File: src/rtl/full_adder_if.sv
// Operand/result bundle for the registered full adder.
// master drives operands, slave is the adder.
interface full_adder_if #(
    parameter int WIDTH = 1
);
    logic [WIDTH-1:0] A;
    logic [WIDTH-1:0] B;
    logic             Cin;
    logic             in_valid;
    logic [WIDTH-1:0] S;
    logic             C;
    logic             out_valid;

    modport master (
        output A, B, Cin, in_valid,
        input  S, C, out_valid
    );

    modport slave (
        input  A, B, Cin, in_valid,
        output S, C, out_valid
    );
endinterface

File: src/rtl/full_adder.sv
// Registered WIDTH-bit ripple full adder, 1-cycle latency, valid qualified.
// FULL_ADDER_STATS_EN adds carry_cnt, a saturating count of captured carries.
module full_adder #(
    parameter int WIDTH = 1
) (
    input  logic        clk,
    input  logic        rst,
`ifdef FULL_ADDER_STATS_EN
    output logic [15:0] carry_cnt,
`endif
    full_adder_if.slave bus
);

    logic [WIDTH-1:0] w_s;
    logic             w_cout;

    logic [WIDTH-1:0] r_s;
    logic             r_c;
    logic             r_valid;

    // Carry kept as a process-local variable so the ripple is a plain chain
    always_comb begin
        logic v_c;
        w_s  = '0;
        v_c  = bus.Cin;
        for (int i = 0; i < WIDTH; i++) begin
            w_s[i] = bus.A[i] ^ bus.B[i] ^ v_c;
            v_c    = (bus.A[i] & bus.B[i]) |
                     (bus.A[i] & v_c) |
                     (bus.B[i] & v_c);
        end
        w_cout = v_c;
    end

    always_ff @(posedge clk or posedge rst) begin
        if (rst) begin
            r_s     <= '0;
            r_c     <= 1'b0;
            r_valid <= 1'b0;
        end else begin
            r_valid <= bus.in_valid;
            if (bus.in_valid) begin
                r_s <= w_s;
                r_c <= w_cout;
            end
        end
    end

    assign bus.S         = r_s;
    assign bus.C         = r_c;
    assign bus.out_valid = r_valid;

`ifdef FULL_ADDER_STATS_EN
    logic [15:0] r_carry_cnt;

    always_ff @(posedge clk or posedge rst) begin
        if (rst) begin
            r_carry_cnt <= '0;
        end else if (bus.in_valid && w_cout && r_carry_cnt != 16'hFFFF) begin
            r_carry_cnt <= r_carry_cnt + 16'd1;
        end
    end

    assign carry_cnt = r_carry_cnt;
`endif

endmodule

File: src/flat_wrapper.sv
// flat-port wrapper written by rule: the top's interface ports become plain ports
module full_adder_flat 
#(
    parameter int WIDTH = 1
)
  (clk, rst, bus_A, bus_B, bus_Cin, bus_in_valid, bus_S, bus_C, bus_out_valid);
  full_adder_if #(.WIDTH(WIDTH)) bus_i ();
  input  logic clk;
  input  logic rst;
  input wire logic [$bits(bus_i.A)-1:0] bus_A;
  input wire logic [$bits(bus_i.B)-1:0] bus_B;
  input wire logic [$bits(bus_i.Cin)-1:0] bus_Cin;
  input wire logic [$bits(bus_i.in_valid)-1:0] bus_in_valid;
  output wire logic [$bits(bus_i.S)-1:0] bus_S;
  output wire logic [$bits(bus_i.C)-1:0] bus_C;
  output wire logic [$bits(bus_i.out_valid)-1:0] bus_out_valid;
  assign bus_i.A = bus_A;
  assign bus_i.B = bus_B;
  assign bus_i.Cin = bus_Cin;
  assign bus_i.in_valid = bus_in_valid;
  assign bus_S = bus_i.S;
  assign bus_C = bus_i.C;
  assign bus_out_valid = bus_i.out_valid;
  full_adder #(.WIDTH(WIDTH)) u_core (.clk(clk), .rst(rst), .bus(bus_i));
endmodule
File: config.mk
export PLATFORM = ihp-sg13g2
export DESIGN_NAME = full_adder_flat
export DESIGN_NICKNAME = d
export VERILOG_FILES = /design/src/rtl/full_adder_if.sv /design/src/rtl/full_adder.sv /design/src/flat_wrapper.sv
export SDC_FILE = /design/constraint.sdc
export NUM_CORES = 1
export LEC_CHECK = 0
export ABC_CLOCK_PERIOD_IN_PS = 800
export BUFFER_PORTS_ARGS = -buffer_cell sg13g2_buf_2
export CORE_AREA = 35 35 98 101
export CTS_CLUSTER_DIAMETER = 200
export DETAILED_ROUTE_END_ITERATION = 10
export DIE_AREA = 0 0 133 136
export HOLD_SLACK_MARGIN = 0.08
export PLACE_DENSITY_LB_ADDON = 0.1
export SYNTH_ARGS = -nofsm -noshare
export SYNTH_HDL_FRONTEND = slang
export SYNTH_SLANG_ARGS = --single-unit
File: constraint.sdc
create_clock -name clk -period 0.8 [get_ports clk]
set_clock_uncertainty 0.15 [all_clocks]
set_input_delay 0.08 -clock clk [delete_from_list [all_inputs] [get_ports clk]]
set_output_delay 0.08 -clock clk [all_outputs]
set_load 0.005 [all_outputs]
==> results of run 1 <==
[flip-flops by register name (all words and copies together), names as in the netlist]
signal and flops:
u_core.bus.C 1, u_core.bus.out_valid 1, u_core.bus.S 1
[per-layer routing]
layer | GRT usage | up-vias
Metal1 | - | 64
Metal4 | 0 | 0
Metal2 | 0.002028 | 59
Metal3 | 0.02111 | 0
Metal5 | 0 | -
[kinds of logic (layout without fill, tap and decap cells)]
| kind of cell | after synthesis | after routing |
|---|---|---|
| flip-flops | 3 | 3 |
| XOR/XNOR | 2 | 2 |
| AND/OR/NAND/NOR | 1 | 1 |
| multiplexers | 1 | 1 |
| buffers and inverters | 1 | 14 |
| AO/OA/AOI/OAI | 3 | 3 |
[power by group through the flow]
stage                     Combinational [uW]  Sequential (uW)  Clock [uW]
after global routing                    55.7              227         144
final                                   49.7              226         132
after global placement                  47.0              228           0
after CTS                               51.6              226         133
after floorplan                         17.2              227           0
after detailed placement                48.6              228           0
[cells in the final DEF (no fill, tap or decap)]
master / synthesis / final
dlygate4sd3_1: 0 / 1
buf_2: 0 / 11
nand2b_1: 1 / 1
mux2_1: 1 / 1
a21oi_1: 1 / 1
dfrbpq_1: 3 / 3
xnor2_1: 2 / 2
o21ai_1: 2 / 2
inv_1: 1 / 2
[critical path, cell delays in order]
cell and delay, ns:
dlygate4sd3_1 0.36, buf_2 0.07, inv_1 0.07
[path summary, 6_finish.rpt]
kind | endpoint | depth (start not counted)
max in group clk | bus_C | 1
min in group asynchronous | u_core.bus.S | 3
setup / recovery | u_core.bus.out_valid | 3
hold reg to reg | u_core.bus.C | 2
hold / removal | u_core.bus.out_valid | 1
setup reg to reg | u_core.bus.C | 2
[layout make-up]
class / instances / share of cell area
timing repair buffer: 9 / 0.2487
clock buffer: 3 / 0.07614
inverter: 1 / 0.01523
clock inverter: 1 / 0.01523
multi-input combinational: 7 / 0.2335
sequential: 3 / 0.4112
[through the flow]
stage,instances,hold slack [ns]
after floorplan,11,-0.03777
after global placement,19,0.04912
after detailed placement,19,0.04955
after CTS,24,-0.09584
after global routing,24,-0.1024
final,24,-0.09315
==> results.txt, run 1 <==
largest family of logic cells by synthesized area: XOR/XNOR gates
vias in the first global route: 151
outcome: finished, violations left
clock network fraction of design power: 0.323
critical path startpoint category: input pin
Avg Vias per Cell: 5.125
count leader, synth: dfrbpq_1
Rows: 16
worst setup margin: 0.06169 ns
Compound-Gate Fraction of Synth Area: 0.1154
P_sw: 80.12 uW
RSZ-0062 raised after global routing: false
CP Data Required Time: 0.65 ns
WL Metal3: 640 um
Post-CTS Resized: 0
H-tree depth: 1
FF+latch count, synth: 3
post-route Metal2 wirelength: 112 um
area added between synthesis and finish: 51.54%
cell area after placement: 308.4 um2
number of antenna violations at the first check in global routing: 0
Final ANT Viol Nets: 0
register area share after synthesis: 0.6231
arrival time worst endpoint: 0.59 ns
Synthesized Nets: 17
Ys Warns: 1
Initial DRC Count: 2
Tap Count: 0
FMAX: 1354 MHz
Cell Area, Synth: 235.9 um2
pwr/cell area: 1139 mW/mm2
max-fanout violation count: 0
final net count: 31
setup bufs post-CTS: 0
die area: 0.01809 mm2
cts hold-fix bufs: 1
CTS tree: done
Seq pwr share: 0.555
Top FF cell, synth: dfrbpq_1
Max Cap Violations: 0
Core Area: 0.003803 mm2
CP endpoint kind: async pin
Filler Cells Inserted: 304
worst min-delay path class: in2reg
Tcrit/Tclk final: 0.9229
Setup Viol. Count Final: 0
Area contributors post-synth: dfrbpq_1 62%, xnor2_1 12%, mux2_1 7.7%, o21ai_1 7.7%, a21oi_1 3.8%
sw frac: 0.1967
post-synth top area share: 0.6231
GRT overflow: 0
gpl congestion: 0.5093
Worst R2R Start: u_core.bus.C
r2r setup slk: 0.24 ns
clock transition at the registers of the reported paths: 0.03 ns
total wire length: 752 um
Final Util: 0.09399
leak pwr: 0.2141 uW
Setup WS pre-CTS: 0.05535 ns
Fin Hold WS: -0.09315 ns
Slew Limit Fails: 0
Hold Crit Start: bus_in_valid
Combinational Power Share: 0.122
Netlist cell types: 7
clk sink count: 3
most frequent cells after synthesis: 3 x dfrbpq_1, 2 x o21ai_1, 2 x xnor2_1
Synth Instances: 11
residual DRC count: 0
Routed WL per cell: 31.33 um
worst vdd ir: 2.064 mV
initial core utilization: 0.06202
fin area: 357.4 um2
Worst setup startpoint: rst
fin crit period: 0.7383 ns
register area: 147.0 um2
worst slew pin tran: 0.08368 ns
share of layout cells above drive strength 1: 0.4583
Int Pwr: 327.0 uW
Boundary Pins: 9
post-synth top area cell: dfrbpq_1
die height: 136 um
Die Width: 133 um
failing checks: hold timing
syn_area_per_cell: 21.44 um2
Inserted Clock Buffers: 3
final hold violations: 2
multi-input logic area: 83.46 um2
wire length on Metal4: 0 um
DR top layer: Metal3
largest net degree at the start of global routing: 5
IO buf count: 8
worst skew pair latency: 0.14 ns
Simple-Gate Fraction of Synth Area: 0.03846
XOR/XNOR share of the synthesized area: 0.1231
first-pass GRT wire length: 957 um
Via Count: 123
Root Buffer: buf_2
Clock Path Buffers: 2
total power: 407.3 uW
Final TNS setup: 0 ns
mux contribution to synthesized area: 0.07692
GRT Total Usage: 0.006420
Diodes inserted: 0
first drt pass iteration count: 2
crit-path max FO: 3
Slew headroom: 0.9666
critical path class: in2async
(Power assumes the default switching activity.)
==> run 2, diff against run 1 <==
--- a/config.mk
+++ b/config.mk
@@ -13,6 +13,8 @@
 export DIE_AREA = 0 0 133 136
 export HOLD_SLACK_MARGIN = 0.08
 export PLACE_DENSITY_LB_ADDON = 0.1
+export RECOVER_POWER = 100
+export SLEW_MARGIN = 20
 export SYNTH_ARGS = -nofsm -noshare
 export SYNTH_HDL_FRONTEND = slang
 export SYNTH_SLANG_ARGS = --single-unit
==> results.txt, run 2 (synthesis gave the netlist of run 1 again) <==
sw frac: 0.1958
Final Util: 0.09160
max incr delay on CP: 0.36 ns
Inserted Clock Buffers: 3
WL Metal3: 634 um
GRT overflow: 0
worst skew pair latency: 0.14 ns
die height: 136 um
Setup WS pre-CTS: 0.05535 ns
gpl congestion: 0.5093
Rows: 16
arrival time worst endpoint: 0.59 ns
Setup Viol. Count Final: 0
hold path endpoint: u_core.bus.out_valid
CP Data Required Time: 0.65 ns
failing checks: hold timing
Tap Count: 0
Post-CTS Resized: 0
final net count: 31
total wire length: 734 um
area added between synthesis and finish: 47.69%
P_sw: 78.54 uW
residual DRC count: 0
Avg Vias per Cell: 5.125
Via Count: 123
slowest cell on the critical path: dlygate4sd3_1
worst slew pin tran: 0.08774 ns
first drt pass iteration count: 1
IO buf count: 8
Final ANT Viol Nets: 0
wire length on Metal4: 0 um
share of layout cells above drive strength 1: 0.2500
hold path depth: 1
critical path class: in2async
Root Buffer: buf_2
FF-to-FF End: u_core.bus.C
Final TNS setup: 0 ns
CP Buf/Inv Count: 3
CTS tree: done
outcome: finished, violations left
worst min-delay path class: in2reg
Slew Limit Fails: 0
crit-path max FO: 3
clk sink count: 3
number of antenna violations at the first check in global routing: 0
CP Cell Sequence: dlygate4sd3_1, buf_2, inv_1
initial core utilization: 0.06202
CP top delay family: buffers and inverters
pwr/cell area: 1152 mW/mm2
RSZ-0062 raised after global routing: false
placed insts: 19
most common cell after layout, fill and taps aside: buf_2
FMAX: 1352 MHz
worst setup margin: 0.06016 ns
Int Pwr: 322.5 uW
Finished Layout Cells: 24
Tcrit/Tclk final: 0.9248
vias in the first global route: 151
most frequent cells in the layout: 6 x buf_2, 5 x buf_1, 3 x dfrbpq_1
setup bufs post-CTS: 0
worst vdd ir: 3.485 mV
fin crit period: 0.7398 ns
final hold violations: 1
die area: 0.01809 mm2
Boundary Pins: 9
first-pass GRT wire length: 957 um
Worst R2R Start: u_core.bus.C
Max Cap Violations: 0
total power: 401.2 uW
Die Width: 133 um
H-tree depth: 1
largest net degree at the start of global routing: 5
reg2reg path depth: 2
CP endpoint kind: async pin
GRT Total Usage: 0.006420
Clock Path Buffers: 2
clock network fraction of design power: 0.323
Diodes inserted: 0
Seq pwr share: 0.562
r2r setup slk: 0.24 ns
clock transition at the registers of the reported paths: 0.03 ns
max-fanout violation count: 0
Core Area: 0.003803 mm2
Fin Hold WS: -0.07278 ns
critical path startpoint category: input pin
Routed WL per cell: 30.58 um
Initial DRC Count: 0
leak pwr: 0.2141 uW
cts hold-fix bufs: 1
Slew headroom: 0.9650
Filler Cells Inserted: 306
Combinational Power Share: 0.114
post-route Metal2 wirelength: 100 um
Hold Crit Start: bus_in_valid
run 2: changes by cell type in the layout (fill, tap and decap cells not counted):
| cell | before | now |
|---|---|---|
| buf_1 | 0 | 5 |
| buf_2 | 11 | 6 |
run 2: routing by layer:
metal   part of all wire  GRT usage
Metal5                 0          0
Metal4                 0          0
Metal3              0.86    0.02111
Metal2              0.14   0.002028
run 2: layout make-up:
type,count,area (um2),share of cell area
repair buffers,9,79.83,0.2292
multi-input cells,7,83.46,0.2396
flip-flops and latches,3,147.0,0.4219
inverters,1,5.443,0.01562
clock inverters,1,5.443,0.01562
clock buffers,3,27.22,0.07812
run 2: per-stage QoR:
step / area (um2) / hold WS [ns]
floorplan: 235.9 / -0.03777
global placement: 308.4 / 0.04912
detailed placement: 308.4 / 0.04955
CTS: 357.4 / -0.09584
global route: 348.4 / -0.08064
finish: 348.4 / -0.07278
run 2: worst register-to-register path: stages (launching register included):
cell and delay, ns:
dfrbpq_1 0.19, nand2b_1 0.06, o21ai_1 0.04
run 2: power groups by stage:
stage / clock, uW / combinational (uW) / sequential [uW]
2_1_floorplan: 0 / 17.2 / 227
3_3_place_gp: 0 / 47.0 / 228
3_5_place_dp: 0 / 48.6 / 228
4_1_cts: 133 / 51.6 / 226
5_1_grt: 144 / 51.1 / 226
6_report: 130 / 45.9 / 226
run 2: worst max path at each step:
stage / from / endpoint / slack, ns / cells after the start
2_1_floorplan: bus_Cin / u_core.bus.S / 0.17 / 3
3_3_place_gp: bus_Cin / u_core.bus.S / 0.07 / 4
3_5_place_dp: bus_Cin / u_core.bus.S / 0.06 / 4
4_1_cts: rst / u_core.bus.out_valid / 0.05 / 3
5_1_grt: rst / u_core.bus.C / 0.04 / 3
6_report: rst / u_core.bus.out_valid / 0.06 / 3
==> run 3, diff against run 2 <==
--- a/config.mk
+++ b/config.mk
@@ -12,6 +12,7 @@
 export DETAILED_ROUTE_END_ITERATION = 10
 export DIE_AREA = 0 0 133 136
 export HOLD_SLACK_MARGIN = 0.08
+export MAX_ROUTING_LAYER = Metal4
 export PLACE_DENSITY_LB_ADDON = 0.1
 export RECOVER_POWER = 100
 export SLEW_MARGIN = 20
==> results.txt, run 3 (synthesis gave the netlist of run 1 again) <==
critical path class: in2async
Filler Cells Inserted: 306
total power: 400.2 uW
Core Area: 0.003803 mm2
RSZ-0062 raised after global routing: false
Slew Limit Fails: 0
Post-CTS Resized: 0
most common cell after layout, fill and taps aside: buf_2
worst slew pin tran: 0.08940 ns
worst skew pair latency: 0.14 ns
worst setup margin: 0.05428 ns
final hold violations: 1
Final Util: 0.09160
die height: 136 um
Final ANT Viol Nets: 0
GRT Total Usage: 0.008920
failing checks: hold timing
area added between synthesis and finish: 47.69%
max incr delay on CP: 0.36 ns
post-route Metal2 wirelength: 105 um
register area: 147.0 um2
setup bufs post-CTS: 0
Slew headroom: 0.9643
Diodes inserted: 0
clock transition at the registers of the reported paths: 0.03 ns
worst min-delay path class: in2reg
clk sink count: 3
Initial DRC Count: 0
wire length on Metal4: 0 um
arrival time worst endpoint: 0.59 ns
Tap Count: 0
fin area: 348.4 um2
first drt pass iteration count: 1
Root Buffer: buf_2
gpl congestion: 0.6293
crit-path max FO: 3
total wire length: 737 um
GRT overflow: 0
residual DRC count: 0
most frequent cells in the layout: 6 x buf_2, 5 x buf_1, 3 x dfrbpq_1
initial core utilization: 0.06202
worst vdd ir: 3.480 mV
Max Cap Violations: 0
Avg Vias per Cell: 5.167
Tcrit/Tclk final: 0.9322
leak pwr: 0.2141 uW
Clock Path Buffers: 2
number of antenna violations at the first check in global routing: 0
CTS tree: done
die area: 0.01809 mm2
CP endpoint kind: async pin
Fin Hold WS: -0.07310 ns
slowest cell on the critical path: dlygate4sd3_1
CP Data Required Time: 0.64 ns
CP Buf/Inv Count: 3
Rows: 16
Final TNS setup: 0 ns
first-pass GRT wire length: 957 um
pwr/cell area: 1149 mW/mm2
multi-input logic area: 83.46 um2
cts hold-fix bufs: 1
vias in the first global route: 150
Routed WL per cell: 30.71 um
CP top delay family: buffers and inverters
Via Count: 124
FMAX: 1341 MHz
Inserted Clock Buffers: 3
Boundary Pins: 9
critical path startpoint category: input pin
WL Metal3: 632 um
cell area after placement: 308.4 um2
largest net degree at the start of global routing: 5
share of layout cells above drive strength 1: 0.2500
max-fanout violation count: 0
CP Cell Sequence: dlygate4sd3_1, buf_2, inv_1
Setup Viol. Count Final: 0
final net count: 31
outcome: finished, violations left
H-tree depth: 1
fin crit period: 0.7457 ns
Setup WS pre-CTS: 0.05535 ns
Die Width: 133 um
IO buf count: 8
-- run 3: per-layer routing --
layer / share of wire / GRT usage
Metal5: 0 / -
Metal4: 0 / 0
Metal3: 0.86 / 0.02111
Metal2: 0.14 / 0.002028
-- run 3: where the power goes --
| group | switching, uW | total [uW] | internal, uW |
|---|---|---|---|
| registers | 4.78 | 225 | 221 |
| logic | 20.1 | 44.9 | 24.8 |
| clock network | 52.7 | 130 | 76.9 |
| total | 77.5 | 400 | 322 |
-- run 3: worst paths after layout --
check	slack (ns)	to	cells after the start	start
max	0.05	u_core.bus.out_valid	3	rst
min	-0.07	u_core.bus.out_valid	1	bus_in_valid
max reg2reg	0.24	u_core.bus.C	2	u_core.bus.C
min reg2reg	0.14	u_core.bus.C	2	u_core.bus.C
max in group clk	0.16	bus_S	1	u_core.bus.S
min in group asynchronous	0.42	u_core.bus.S	3	rst
-- run 3: metrics by stage --
step / hold WS (ns) / std cells
after detailed placement: 0.04955 / 19
final: -0.07310 / 24
after floorplan: -0.03777 / 11
after CTS: -0.09584 / 24
after global placement: 0.04912 / 19
after global routing: -0.08064 / 24
-- run 3: worst reg2reg max path, stage by stage, from the launching register on --
cell and delay [ns]:
dfrbpq_1 0.18, nand2b_1 0.06, o21ai_1 0.04
-- run 3: cell type report --
cell class,count,share of cell area
Clock buffer,3,0.07812
Sequential cell,3,0.4219
Clock inverter,1,0.01562
Timing Repair Buffer,9,0.2292
Multi-Input combinational cell,7,0.2396
Inverter,1,0.01562
